**src/rtl/uart_tx_arbiter.sv**
```systemverilog
// Round-robin arbiter sharing the UART's 8-bit AXI-stream transmit port among
// NUM_REQ requesters. The grant is held for a whole packet, which ends on tlast
// or after MAX_BEATS payload beats. An optional channel header byte is sent
// ahead of each packet so the far end can demultiplex the stream.
module uart_tx_arbiter #(
  parameter int unsigned NUM_REQ   = 4,
  parameter int unsigned HEADER_EN = 1,
  parameter int unsigned MAX_BEATS = 64
) (
  input  logic                 clk_i,
  input  logic                 rst_i,
  input  logic [NUM_REQ*8-1:0] s_axis_tdata_i,
  input  logic [NUM_REQ-1:0]   s_axis_tvalid_i,
  input  logic [NUM_REQ-1:0]   s_axis_tlast_i,
  output logic [NUM_REQ-1:0]   s_axis_tready_o,
  output logic [7:0]           m_axis_tdata_o,
  output logic                 m_axis_tvalid_o,
  input  logic                 m_axis_tready_i,
  output logic [NUM_REQ-1:0]   grant_o,
  output logic                 busy_o
);

  localparam int unsigned ID_W  = 3;
  localparam int unsigned CNT_W = 8;
  localparam logic [ID_W-1:0]  LAST_ID_RST = ID_W'(NUM_REQ - 1);
  localparam logic [CNT_W-1:0] BEAT_LAST   = CNT_W'(MAX_BEATS - 1);
  localparam logic [7:0]       HDR_BASE    = 8'hA0;

  typedef enum logic [1:0] {
    S_IDLE   = 2'd0,
    S_HEADER = 2'd1,
    S_PASS   = 2'd2
  } state_t;

  state_t             state;
  logic [ID_W-1:0]    id;
  logic [ID_W-1:0]    last_id;
  logic [CNT_W-1:0]   beat_cnt;

  logic               pick_vld;
  logic [ID_W-1:0]    pick_id;
  logic [NUM_REQ-1:0] pick_onehot;
  logic               sel_valid;
  logic               sel_last;
  logic [7:0]         sel_data;
  logic               handshake;
  logic               pkt_end;

  // Round-robin pick: first requester above last_id, else the lowest one (wrap)
  always_comb begin
    pick_vld    = 1'b0;
    pick_id     = '0;
    pick_onehot = '0;
    for (int unsigned k = 0; k < NUM_REQ; k++) begin
      if (!pick_vld && s_axis_tvalid_i[k] && (ID_W'(k) > last_id)) begin
        pick_vld = 1'b1;
        pick_id  = ID_W'(k);
      end
    end
    for (int unsigned k = 0; k < NUM_REQ; k++) begin
      if (!pick_vld && s_axis_tvalid_i[k]) begin
        pick_vld = 1'b1;
        pick_id  = ID_W'(k);
      end
    end
    for (int unsigned k = 0; k < NUM_REQ; k++) begin
      pick_onehot[k] = (pick_id == ID_W'(k));
    end
  end

  // Select the granted requester's stream
  always_comb begin
    sel_valid = 1'b0;
    sel_last  = 1'b0;
    sel_data  = '0;
    for (int unsigned k = 0; k < NUM_REQ; k++) begin
      if (id == ID_W'(k)) begin
        sel_valid = s_axis_tvalid_i[k];
        sel_last  = s_axis_tlast_i[k];
        sel_data  = s_axis_tdata_i[8*k +: 8];
      end
    end
  end

  assign handshake = (state == S_PASS) && sel_valid && m_axis_tready_i;
  assign pkt_end   = handshake && (sel_last || (beat_cnt == BEAT_LAST));

  // Master side and per-requester ready: combinational, no data-path registers
  always_comb begin
    m_axis_tvalid_o = 1'b0;
    m_axis_tdata_o  = '0;
    s_axis_tready_o = '0;
    case (state)
      S_HEADER: begin
        m_axis_tvalid_o = 1'b1;
        m_axis_tdata_o  = HDR_BASE | 8'(id);
      end
      S_PASS: begin
        m_axis_tvalid_o = sel_valid;
        m_axis_tdata_o  = sel_data;
        for (int unsigned k = 0; k < NUM_REQ; k++) begin
          s_axis_tready_o[k] = (id == ID_W'(k)) && m_axis_tready_i;
        end
      end
      default: ;
    endcase
  end

  // Grant FSM with registered grant/busy and beat counter
  always_ff @(posedge clk_i or posedge rst_i) begin
    if (rst_i) begin
      state    <= S_IDLE;
      id       <= '0;
      last_id  <= LAST_ID_RST;
      beat_cnt <= '0;
      grant_o  <= '0;
      busy_o   <= 1'b0;
    end else begin
      case (state)
        S_IDLE: begin
          if (pick_vld) begin
            id       <= pick_id;
            grant_o  <= pick_onehot;
            busy_o   <= 1'b1;
            beat_cnt <= '0;
            state    <= (HEADER_EN != 0) ? S_HEADER : S_PASS;
          end
        end
        S_HEADER: begin
          if (m_axis_tready_i) begin
            state <= S_PASS;
          end
        end
        S_PASS: begin
          if (handshake) begin
            beat_cnt <= beat_cnt + CNT_W'(1);
          end
          if (pkt_end) begin
            state   <= S_IDLE;
            last_id <= id;
            grant_o <= '0;
            busy_o  <= 1'b0;
          end
        end
        default: begin
          state <= S_IDLE;
        end
      endcase
    end
  end

endmodule
```
**config.mk**
```make
export PLATFORM = asap7
export DESIGN_NAME = uart_tx_arbiter
export DESIGN_NICKNAME = d
export VERILOG_FILES = /design/src/rtl/uart_tx_arbiter.sv
export SDC_FILE = /design/constraint.sdc
export NUM_CORES = 1
export LEC_CHECK = 0
export BUFFER_PORTS_ARGS = -buffer_cell BUFx2_ASAP7_75t_R
export CORE_AREA = 3 3 9.8 15.1
export CORNER = TC
export CTS_BUF_LIST = BUFx4_ASAP7_75t_R
export DETAILED_ROUTE_END_ITERATION = 7
export DIE_AREA = 0 0 12.8 18.1
export GPL_TIMING_DRIVEN = 0
export PLACE_DENSITY = 0.55
export REMOVE_ABC_BUFFERS = 1
export SYNTH_ARGS = -nofsm -noshare
export SYNTH_HDL_FRONTEND = slang
export SYNTH_SLANG_ARGS = --single-unit
```
**constraint.sdc**
```tcl
# times in ps, capacitances in fF
create_clock -name clk_i -period 330 [get_ports clk_i]
set_input_delay 66 -clock clk_i [delete_from_list [all_inputs] [get_ports clk_i]]
set_output_delay 66 -clock clk_i [all_outputs]
set_load 1 [all_outputs]
```
Word-level counts from Yosys, hierarchy flattened

Index checks and enable logic that the tools add are counted.

Memories kept: 0
ROM bits: 0
Bits of input ports: 43
Bits in registers: 21
Output and inout port bits: 18
Logic and storage cells: 97
Bits in latches: 0
RAM bits: 0

Add/sub/neg operators: 1
Shifts and indexed selects: 0
Multipliers: 0
Bitwise gates (word level): 0
Divide/modulo/power cells: 0
Mux-type cells: 42
Reductions and logical operators: 32
Magnitude comparators: 3
Equality and inequality tests: 13

Operators by type and width:

| cell                | number |
|---|---|
| $mux 8              | 6 |
| $pmux 8 s2          | 2 |
| $mux 1              | 18 |
| $logic_and 1x1->1   | 16 |
| $mux 3              | 5 |
| $eq 3x2->1 const B  | 4 |
| $mux 4              | 3 |
| $reduce_and 3->1    | 3 |
| $add 8x1->8 const B | 1 |
| $eq 8x6->1 const B  | 1 |
| $mux 2              | 4 |
| $ne 2x2->1 const B  | 4 |
| $pmux 4 s2          | 1 |
| $eq 3x1->1 const B  | 2 |
| $gt 2x3->1 const A  | 2 |
| $logic_not 1->1     | 6 |
| $logic_not 3->1     | 2 |
| $pmux 2 s3          | 1 |
| $pmux 1 s2          | 2 |
| $reduce_and 2->1    | 2 |
| $gt 1x3->1 const A  | 1 |
| $eq 2x1->1 const B  | 1 |
| $eq 2x2->1 const B  | 1 |
| $logic_not 2->1     | 1 |
| 2 further kinds     | 2 |

Longest topological paths before layout

Gate-level depths: netlist of the first run.

Depth in word-level cells: 26
Mapped depth: 7
Gate-level depth less buffers: 5

Least setup slack after synthesis of the first run

Ideal clock, no wire load.

Path kind: register to output
Start: register id[1]
End: output m_axis_tdata_o[2]
Path slack: 21.0 ps
Buffers on the path: 4
Stages on the path, launching flop included: 8
Data arrival time: 243.0 ps
Data required time: 264.0 ps
Cell sequence: DFFASRHQNx1 BUFx3 BUFx2 INVx1 BUFx2 BUFx2 AO21x1 OA211x2

Longest elaborated chain between the ends: 6
Elaborated cells on any way between the ends: 9
Those cells by class: 3 x eq/ne; 5 x mux; 1 x reduce/logical

RTL lines:

| element                | line | text |
|---|---|---|
| start, declared        | 36   | `logic [ID_W-1:0] id;` |
| start signal, assigned | 122  | `id <= pick_id;` |
| $logic_not 3->1        | 77   | `if (id == ID_W'(k)) begin` |
| $mux 8 (3 in series)   | 77   |  |
| $mux 8 *               | 77   |  |
| $pmux 8 s2 *           | 93   | `case (state)` |
| end, declared          | 16   | `output logic [7:0] m_axis_tdata_o,` |

Mark *: on every way between the ends. The rest lies on a longest branch, timed or not.

Worst setup path after layout of the first run

Start: register id[1]
End: output m_axis_tdata_o[1]

Longest elaborated chain between the ends: 6
Elaborated cells on any way between the ends: 9
Those cells by class: 3 x eq/ne; 5 x mux; 1 x reduce/logical

RTL lines:

| element              | line |
|---|---|
| $logic_not 3->1      | 77 |
| $mux 8 (4 in series) | 77 |
| $pmux 8 s2 *         | 93 |

Marks and branches as above.

==> flow_metrics.py, run 1 <==
metrics = {
    "flow_run": {
        "maxCapViolCount": 0,
    },
    "logic_synthesis": {
        "synth_cells": 196,
        "syn_area_per_cell_sq_um": 0.1201,
        "synth_area_leaders": "DFFASRHQNx1, AO21x1, AND2x2",
        "async_flop_share": 1.000,
        "yosysWarnings": 1,
        "seq_area_frac_synth": 0.3059,
        "yosys.area.top_type": "DFFASRHQNx1",
        "synth_flop_cell": "DFFASRHQNx1",
        "synthDistinctLibCells": 28,
        "ys_ff_latch": 19,
        "syn_area_sq_um": 23.55,
        "synth_top_area_share": 0.3059,
    },
    "sta": {
        "fin_ws_ps": -26.85,
        "rsz0062_at_grt": "yes",
        "finClkSkew_ps": 2.606,
        "slew_violations": 0,
        "min_period_over_period": 1.081,
        "maxSlewHeadroom": 0.4674,
        "worst_hold_slack_ps": 40.05,
        "fmax_mhz": 2802,
        "setup_viol": 9,
        "worst_pin_slew_ps": 170.4,
        "hold_viol_final": 0,
        "timing.final.crit_period_ps": 356.9,
    },
    "global_routing": {
        "grt_pass1_vias": 2024,
        "grt_overflow_total": 0,
        "track_usage": 0.03617,
        "grt_first_pass_wirelength_um": 1052,
        "grt_max_degree": 22,
    },
    "cells_and_area": {
        "final_cells": 362,
        "nFillCells": 444,
        "area_growth_pct": 35.79,
        "drive_gt1_frac": 0.4710,
        "num_antenna_cells": 0,
        "final_nets": 320,
    },
    "die": {
        "die_h_um": 18.10,
        "rows": 43,
        "die_x_um": 12.80,
        "coreArea_sq_um": 78.37,
        "start_util": 0.3005,
        "pin_count": 61,
        "dieArea_sq_um": 231.7,
    },
    "run_status": {
        "violations": "setup timing",
        "status": "complete, but fails checks",
    },
    "power_and_ir_drop": {
        "clock_power_share": 0.087,
        "seq_power_share": 0.220,
        "switching_share": 0.4161,
        "leakagePower_nw": 23.80,
        "powerDensity_nw_per_um2": 15410,
        "combinationalPowerShare": 0.692,
        "p_sw_uw": 205.0,
        "worst_ir_drop_vdd_v": 0.003180,
        "intPower_uw": 287.7,
    },
    "cts": {
        "cts_tree": "built",
        "cts_sinks": 19,
        "clkSlewWorstSetupHoldPaths_ps": 22,
        "ctsLongestPathBuffers": 2,
        "cts_buffers": 3,
        "clk_latency_ps": 52,
        "htree_num_levels": 1,
        "clock-root-buffer": "BUFx4",
        "hold_buffers": 0,
    },
    "worst_setup_path": {
        "cp-start-kind": "flip-flop",
        "critPathCaptureType": "output port",
        "crit_fanout": 5,
        "worstRegToRegCells": 7,
        "regToRegSetupSlack_ps": 6,
        "r2r_end": "grant_o[3]",
        "startpoint": "id[1]",
        "cp.arrival_ps": 291,
        "worstPathRequired_ps": 264,
        "rr_startpoint": "id[1]",
        "crit_type": "reg2out",
        "crit_end": "m_axis_tdata_o[1]",
    },
    "drt": {
        "wl_um": 702,
        "first_pass_iters": 4,
        "drt-m2-wl_um": 180,
        "drt_iter0_drc": 20,
        "dr_wl_m3_um": 334,
        "m4WireLength_um": 99,
        "antenna_left": 0,
        "post_drt_wl_per_cell_um": 1.939,
        "drc": 0,
        "via_per_inst": 5.768,
        "vias": 2088,
    },
    "place": {
        "place_hpwl_um": 552.9,
        "dp.cells": 346,
        "gp_congestion": 0.4783,
        "io_buffers": 60,
    },
    "worst_hold_path": {
        "hold_path.class": "in2reg",
    },
}
-- cells by family after synthesis --
| group | synth area share |
|---|---|
| compound gates | 0.3300 |
| buf+inv | 0.09102 |
| flops | 0.3059 |
| other cells | 0.001858 |
| simple gates | 0.2712 |
-- cell usage in the layout (no fill, tap or decap), types with 6 or more instances in the layout --
master       synthesis  layout
OAI21x1              9       9
AOI21x1              6       6
BUFx3                1      11
OR2x2               10       9
DFFASRHQNx1         19      19
AO32x1               9       9
AND2x2              23      23
TIEHIx1              1      19
BUFx2               11      56
AO21x1              25      25
NAND2x1              8       8
OA211x2              9       9
INVx1               22      20
OA21x2               8       8
OR3x1               10       9
-- synth_stat cells, drive strengths merged (2+ instances only) --
cell type and n:
OR3 10, AND4 4, INV 22, AND2 23
NOR2 2, BUF 14, AO32 9, OA211 9
NOR3 3, AOI21 6, AND3 2, AOI22 2
AO21 25, OA21 8, DFFASRHQN 19, OAI21 9
OR4 4, OR2 10, NAND2 8
-- layer usage --
metal  GRT usage  part of all wire
M5       0.03011              0.13
M3       0.07299              0.48
M6             0                 0
M7             0                 0
M2       0.05050              0.26
M4       0.02554              0.14
-- stage by stage --
step	util	TNS [ps]	setup WS [ps]	instance area, sq um	power, mW
3_5_place_dp	0.3833	-2339	-121.2	30.03	0.4110
3_3_place_gp	0.3833	-2322	-121.0	30.03	0.4093
6_report	0.4080	-183.8	-26.85	31.97	0.4928
2_1_floorplan	-	-831.5	-50.28	23.15	0.3384
5_1_grt	0.4080	-239.3	-33.63	31.97	0.5167
4_1_cts	0.4028	-181.1	-26.97	31.57	0.4879
-- how the worst min path moves through the flow --
stage / depth (start not counted) / to / slack (ps) / startpoint
after global routing: 2 / state[1] / 40 / m_axis_tready_i
after floorplan: 1 / beat_cnt[5] / 56 / beat_cnt[5]
final: 2 / state[1] / 40 / m_axis_tready_i
after CTS: 2 / state[1] / 40 / m_axis_tready_i
after detailed placement: 1 / beat_cnt[5] / 59 / beat_cnt[5]
after global placement: 1 / beat_cnt[5] / 58 / beat_cnt[5]
-- flip-flops by register name (all words and copies together), names as in the netlist --
| register | cells |
|---|---|
| grant_o | 4 |
| beat_cnt | 8 |
| busy_o | 1 |
| id | 2 |
| state | 2 |
| last_id | 2 |
-- critical path, cell delays in order, from the launching register on --
cell and delay [ps]:
DFFASRHQNx1 76, BUFx3 31, BUFx6f 19, OR3x1 28, OA211x2 34, AO32x1 30
BUFx3 20
-- power groups by stage --
stage	clock network (mW)	logic, mW	registers (mW)
finish	0.0430	0.341	0.109
global route	0.0450	0.362	0.110
CTS	0.0432	0.334	0.110
detailed placement	0	0.278	0.133
global placement	0	0.277	0.133
floorplan	0	0.213	0.125
-- area by class of cell --
cell class                      count  area, sq um  area share
Inverter                           22       0.9914     0.03101
Tie cell                           19       0.8311     0.02599
Sequential cell                    19        7.203      0.2253
Timing Repair Buffer               72        5.774      0.1806
Tap cell                           86        2.508     0.07843
Clock buffer                        4       0.4082     0.01277
Multi-Input combinational cell    140        14.26      0.4460
-- what timing repair did --
| item | in CTS | in global routing |
|---|---|---|
| setup endpoints to repair | 30 | 9 |
| setup buffers | 8 | 3 |
| gates cloned | 1 | 0 |
| resized for setup | 11 | 3 |
| pin swaps | 3 | 6 |
No activity file was read; power rests on OpenSTA's default activity.
==> run 2, diff against run 1 <==
--- a/config.mk
+++ b/config.mk
@@ -6,14 +6,15 @@
 export NUM_CORES = 1
 export LEC_CHECK = 0
 export BUFFER_PORTS_ARGS = -buffer_cell BUFx2_ASAP7_75t_R
-export CORE_AREA = 3 3 9.8 15.1
+export CORE_AREA = 3 3 8.2 12.2
 export CORNER = TC
 export CTS_BUF_LIST = BUFx4_ASAP7_75t_R
 export DETAILED_ROUTE_END_ITERATION = 7
-export DIE_AREA = 0 0 12.8 18.1
+export DIE_AREA = 0 0 11.2 15.2
 export GPL_TIMING_DRIVEN = 0
-export PLACE_DENSITY = 0.55
+export PLACE_DENSITY = 0.83
 export REMOVE_ABC_BUFFERS = 1
+export SKIP_CTS_REPAIR_TIMING = 1
 export SYNTH_ARGS = -nofsm -noshare
 export SYNTH_HDL_FRONTEND = slang
 export SYNTH_SLANG_ARGS = --single-unit
==> run 2 against run 1 <==
Against the previous run:
- the flow still finishes with violations (setup timing)
- die area decreased by 27%
- fmax is 2.1% lower
- critical path depth up 1
- first-iteration DRC count rose to 3.0 times the previous value
- largest power group unchanged
- highest routed layer unchanged
==> flow_metrics.py, run 2 (synthesized netlist as in run 1, its figures left out) <==
metrics = {
    "cts": {
        "clk_latency_ps": 53,
        "clkSlewWorstSetupHoldPaths_ps": 24,
        "cts_tree": "built",
        "cts_buffers": 3,
        "ctsLongestPathBuffers": 2,
        "clock-root-buffer": "BUFx4",
        "htree_num_levels": 1,
        "cts_sinks": 19,
    },
    "worst_setup_path": {
        "cp.arrival_ps": 298,
        "worstRegToRegCells": 11,
        "regToRegSetupSlack_ps": 5,
        "crit_top_cell": "BUFx6f",
        "worstPathRequired_ps": 264,
        "critPathTopFamily": "buffers and inverters",
        "crit_fanout": 7,
        "r2r_end": "grant_o[2]",
        "rr_startpoint": "id[1]",
        "path_buf_inv": 4,
        "critPathCaptureType": "output port",
        "critPathMaxStageDelay_ps": 68,
        "cp-start-kind": "flip-flop",
        "critPathSlowestCell": "DFFASRHQNx1",
        "crit_type": "reg2out",
        "path_cells": "BUFx6f -> BUFx6f -> BUFx12f -> OR3x1 -> OA211x2 -> AO32x1 -> BUFx3",
    },
    "worst_hold_path": {
        "hold_start": "m_axis_tready_i",
        "hold-path-cell-count": 2,
        "hold_path.class": "in2reg",
        "hold_end": "state[1]",
    },
    "cells_and_area": {
        "final_nets": 332,
        "final_common_cell": "BUFx2",
        "reg_top3": "beat_cnt (8), grant_o (4)",
        "area_growth_pct": 41.55,
        "final_cells": 354,
        "nFillCells": 248,
        "drive_gt1_frac": 0.4896,
        "final_area_sq_um": 33.33,
        "mostFrequentLayoutCells": "BUFx2, AO21x1, BUFx3, INVx1",
        "num_antenna_cells": 0,
        "largest_reg_flops": 8,
        "largest_register": "beat_cnt",
    },
    "die": {
        "pin_count": 61,
        "die_h_um": 15.20,
        "die_x_um": 11.20,
        "rows": 33,
        "start_util": 0.5152,
        "dieArea_sq_um": 170.2,
        "coreArea_sq_um": 45.71,
    },
    "global_routing": {
        "grt_max_degree": 28,
        "track_usage": 0.04421,
        "grt_pass1_vias": 1944,
        "grt_overflow_total": 0,
        "grt_first_pass_wirelength_um": 971,
    },
    "sta": {
        "fin_ws_ps": -34.38,
        "timing.final.crit_period_ps": 364.4,
        "fmax_mhz": 2744,
        "maxSlewHeadroom": 0.4562,
        "hold_viol_final": 0,
        "worst_pin_slew_ps": 174.0,
        "finClkSkew_ps": 3.267,
        "setup_tns_ps": -221.1,
        "min_period_over_period": 1.104,
        "worst_hold_slack_ps": 38.83,
        "slew_violations": 0,
        "rsz0062_at_grt": "yes",
        "setup_viol": 9,
    },
    "drt": {
        "drc": 0,
        "drt-m2-wl_um": 171,
        "drt_iter0_drc": 59,
        "dr_wl_m3_um": 343,
        "m4WireLength_um": 160,
        "wl_um": 733,
        "via_per_inst": 6.336,
        "post_drt_wl_per_cell_um": 2.071,
        "vias": 2243,
        "antenna_left": 0,
        "first_pass_iters": 3,
    },
    "place": {
        "dp.cells": 326,
        "dpl_cell_area_sq_um": 29.45,
        "place_hpwl_um": 524.4,
        "io_buffers": 60,
        "post-place-ws_ps": -111.9,
        "gp_congestion": 0.4875,
    },
    "run_status": {
        "status": "complete, but fails checks",
        "violations": "setup timing",
    },
    "flow_run": {
        "maxCapViolCount": 0,
    },
    "power_and_ir_drop": {
        "worst_ir_drop_vdd_v": 0.006760,
        "leakagePower_nw": 27.29,
        "powerDensity_nw_per_um2": 16300,
    },
}
-- run 2: cell types whose count changed in the layout (fill, tap and decap cells not counted), sizes merged --
cell | before | now
BUF | 76 | 86
OR3 | 10 | 11
INV | 22 | 23
-- run 2: per-stage QoR --
stage,utilization,power (mW)
2_1_floorplan,-,0.3384
3_3_place_gp,0.6443,0.4035
3_5_place_dp,0.6443,0.4059
4_1_cts,0.6523,0.4450
5_1_grt,0.7292,0.5656
6_report,0.7292,0.5434
-- run 2: worst max path at each step --
stage / start / endpoint / slack [ps] / depth (start not counted)
after floorplan: id[1] / m_axis_tdata_o[0] / -50 / 4
after global placement: id[1] / m_axis_tdata_o[0] / -114 / 5
after detailed placement: id[1] / m_axis_tdata_o[0] / -112 / 5
after CTS: id[1] / m_axis_tdata_o[0] / -173 / 5
after global routing: id[1] / m_axis_tdata_o[1] / -41 / 7
final: id[1] / m_axis_tdata_o[1] / -34 / 7
-- run 2: cell type report --
type	instances	area [sq um]	area share
tap	66	1.925	0.05774
tie	19	0.8311	0.02493
timing repair buffer	83	7.217	0.2165
multi-input combinational	141	14.70	0.4409
clock buffer	3	0.3062	0.009186
inverter	22	1.094	0.03281
sequential	19	7.203	0.2161
clock inverter	1	0.05832	0.001750
-- run 2: where the power goes --
| group | internal (mW) | switching [mW] |
|---|---|---|
| Clock | 0.0173 | 0.0226 |
| Sequential | 0.0863 | 0.0241 |
| Combinational | 0.215 | 0.178 |
-- run 2: layer usage --
layer  vias up  track usage  share of wire
M4          27      0.05125           0.22
M7           -            0              0
M1         859            -              -
M5           0      0.02857          0.079
M6           0            0              0
M3         182      0.08029           0.47
M2        1175      0.06153           0.23
==> run 3, diff against run 2 <==
--- a/config.mk
+++ b/config.mk
@@ -5,14 +5,14 @@
 export SDC_FILE = /design/constraint.sdc
 export NUM_CORES = 1
 export LEC_CHECK = 0
-export BUFFER_PORTS_ARGS = -buffer_cell BUFx2_ASAP7_75t_R
-export CORE_AREA = 3 3 8.2 12.2
+export CORE_AREA = 3 3 8.9 13.5
 export CORNER = TC
 export CTS_BUF_LIST = BUFx4_ASAP7_75t_R
 export DETAILED_ROUTE_END_ITERATION = 7
-export DIE_AREA = 0 0 11.2 15.2
+export DIE_AREA = 0 0 11.9 16.5
+export DONT_BUFFER_PORTS = 1
 export GPL_TIMING_DRIVEN = 0
-export PLACE_DENSITY = 0.83
+export PLACE_DENSITY = 0.59
 export REMOVE_ABC_BUFFERS = 1
 export SKIP_CTS_REPAIR_TIMING = 1
 export SYNTH_ARGS = -nofsm -noshare
==> run 3 against run 2 <==
Against the previous run:
- the run still ends with setup timing unresolved
- sequential cell count stayed put
- sequential power hardly changed
- clock skew is 0.88 ps lower
- count of clock-buffer cells in the layout stayed put
- non-clock buffer count is 67 lower
- critical path depth is 1 lower
- wire length is 12% lower
- via count is 19% lower
==> flow_metrics.py, run 3 (synthesized netlist as in run 1, its figures left out) <==
metrics = {
    "run_status": {
        "status": "complete, but fails checks",
        "violations": "setup timing",
    },
    "cts": {
        "cts_sinks": 19,
        "clock-root-buffer": "BUFx4",
        "clk_latency_ps": 51,
        "cts_buffers": 3,
        "ctsLongestPathBuffers": 2,
        "cts_tree": "built",
        "htree_num_levels": 1,
        "clkSlewWorstSetupHoldPaths_ps": 22,
    },
    "power_and_ir_drop": {
        "intPower_uw": 264.1,
        "seq_power_share": 0.235,
        "combinationalPowerShare": 0.680,
        "worst_ir_drop_vdd_v": 0.005547,
        "power.total_uw": 461.2,
        "switching_share": 0.4272,
        "p_sw_uw": 197.0,
        "powerDensity_nw_per_um2": 16650,
        "clock_power_share": 0.085,
        "leakagePower_nw": 19.54,
    },
    "sta": {
        "setup_viol": 8,
        "finClkSkew_ps": 2.387,
        "rsz0062_at_grt": "yes",
        "hold_viol_final": 0,
        "fmax_mhz": 2874,
        "fin_ws_ps": -17.98,
        "setup_tns_ps": -101.2,
        "timing.final.crit_period_ps": 348.0,
        "min_period_over_period": 1.054,
        "worst_pin_slew_ps": 168.7,
        "slew_violations": 0,
        "maxSlewHeadroom": 0.4728,
    },
    "drt": {
        "antenna_left": 0,
        "first_pass_iters": 4,
        "via_per_inst": 6.162,
        "post_drt_wl_per_cell_um": 2.182,
        "wl_um": 646,
        "drt_iter0_drc": 19,
        "drc": 0,
        "vias": 1824,
    },
    "global_routing": {
        "track_usage": 0.03742,
        "grt_pass1_vias": 1713,
        "grt_first_pass_wirelength_um": 914,
        "grt_overflow_total": 0,
        "grt_max_degree": 28,
    },
    "die": {
        "start_util": 0.3935,
        "rows": 38,
        "die_h_um": 16.50,
        "coreArea_sq_um": 59.84,
        "pin_count": 61,
        "dieArea_sq_um": 196.4,
        "die_x_um": 11.90,
    },
    "place": {
        "gp_congestion": 0.4918,
        "io_buffers": 0,
        "dpl_cell_area_sq_um": 25.37,
        "place_hpwl_um": 515.9,
    },
    "worst_setup_path": {
        "crit_cells": 6,
        "rr_startpoint": "id[1]",
        "r2r_end": "state[1]",
        "crit_end": "m_axis_tdata_o[1]",
        "path_cells": "BUFx6f -> BUFx6f -> BUFx12f -> OR3x1 -> OA211x2 -> AO32x1",
        "startpoint": "id[1]",
        "crit_type": "reg2out",
        "cp-start-kind": "flip-flop",
        "regToRegSetupSlack_ps": 6,
        "worstPathRequired_ps": 264,
        "crit_top_cell": "BUFx6f",
        "critPathCaptureType": "output port",
        "crit_fanout": 7,
        "critPathMaxStageDelay_ps": 67,
        "worstRegToRegCells": 10,
        "critPathSlowestCell": "DFFASRHQNx1",
        "path_buf_inv": 3,
        "cp.arrival_ps": 282,
        "critPathTopFamily": "compound AO/OA/AOI/OAI gates",
    },
    "cells_and_area": {
        "largest_reg_flops": 8,
        "fin_util": 0.4630,
        "mostFrequentLayoutCells": "AO21x1, AND2x2, INVx1, DFFASRHQNx1, TIEHIx1",
        "seq_area_sq_um": 7.203,
        "multi_input_area_sq_um": 14.29,
        "reg_top3": "beat_cnt (8), grant_o (4)",
        "area_growth_pct": 17.65,
        "drive_gt1_frac": 0.3364,
        "num_antenna_cells": 0,
        "final_area_sq_um": 27.70,
        "final_nets": 264,
        "final_common_cell": "AO21x1",
        "nFillCells": 355,
        "largest_register": "beat_cnt",
    },
    "worst_hold_path": {
        "hold_path.class": "in2reg",
    },
    "flow_run": {
        "maxCapViolCount": 0,
    },
}
==> run 3: power by group through the flow <==
stage	Combinational [mW]	Sequential, mW	Clock (mW)
final	0.314	0.108	0.0390
after global routing	0.331	0.110	0.0426
after CTS	0.241	0.130	0.0396
after detailed placement	0.241	0.132	0
after global placement	0.239	0.132	0
after floorplan	0.213	0.125	0
==> run 3: per-stage QoR <==
step	setup slack (ps)	hold WS, ps	instances
floorplan	-50.28	55.86	200
global placement	-97.31	58.24	276
detailed placement	-98.72	59.58	276
CTS	-159.2	15.89	280
global route	-26.30	15.17	296
finish	-17.98	16.12	296
==> run 3: cell type report <==
class	instances	area share
Inverter	22	0.03579
Tap cell	76	0.08000
Sequential cell	19	0.2600
Multi-Input combinational cell	140	0.5158
Clock buffer	3	0.01105
Timing Repair Buffer	16	0.06526
Tie cell	19	0.03000
Clock inverter	1	0.002105
==> run 3: how the worst min path moves through the flow <==
stage               startpoint           to  slack (ps)  cells after the start
6_report       m_axis_tready_i     state[1]          16                      1
5_1_grt        m_axis_tready_i     state[1]          15                      1
4_1_cts        m_axis_tready_i     state[1]          16                      1
3_5_place_dp       beat_cnt[5]  beat_cnt[5]          60                      1
3_3_place_gp       beat_cnt[5]  beat_cnt[5]          58                      1
2_1_floorplan      beat_cnt[5]  beat_cnt[5]          56                      1
==> run 3: routing by layer <==
layer | vias to the layer above | routed length [um] | GRT usage
M1 | 721 | - | -
M7 | - | 0 | 0
M2 | 978 | 160 | 0.04950
M4 | 24 | 148 | 0.04972
M5 | 0 | 49 | 0.02064
M6 | 0 | 0 | 0
M3 | 101 | 289 | 0.06830
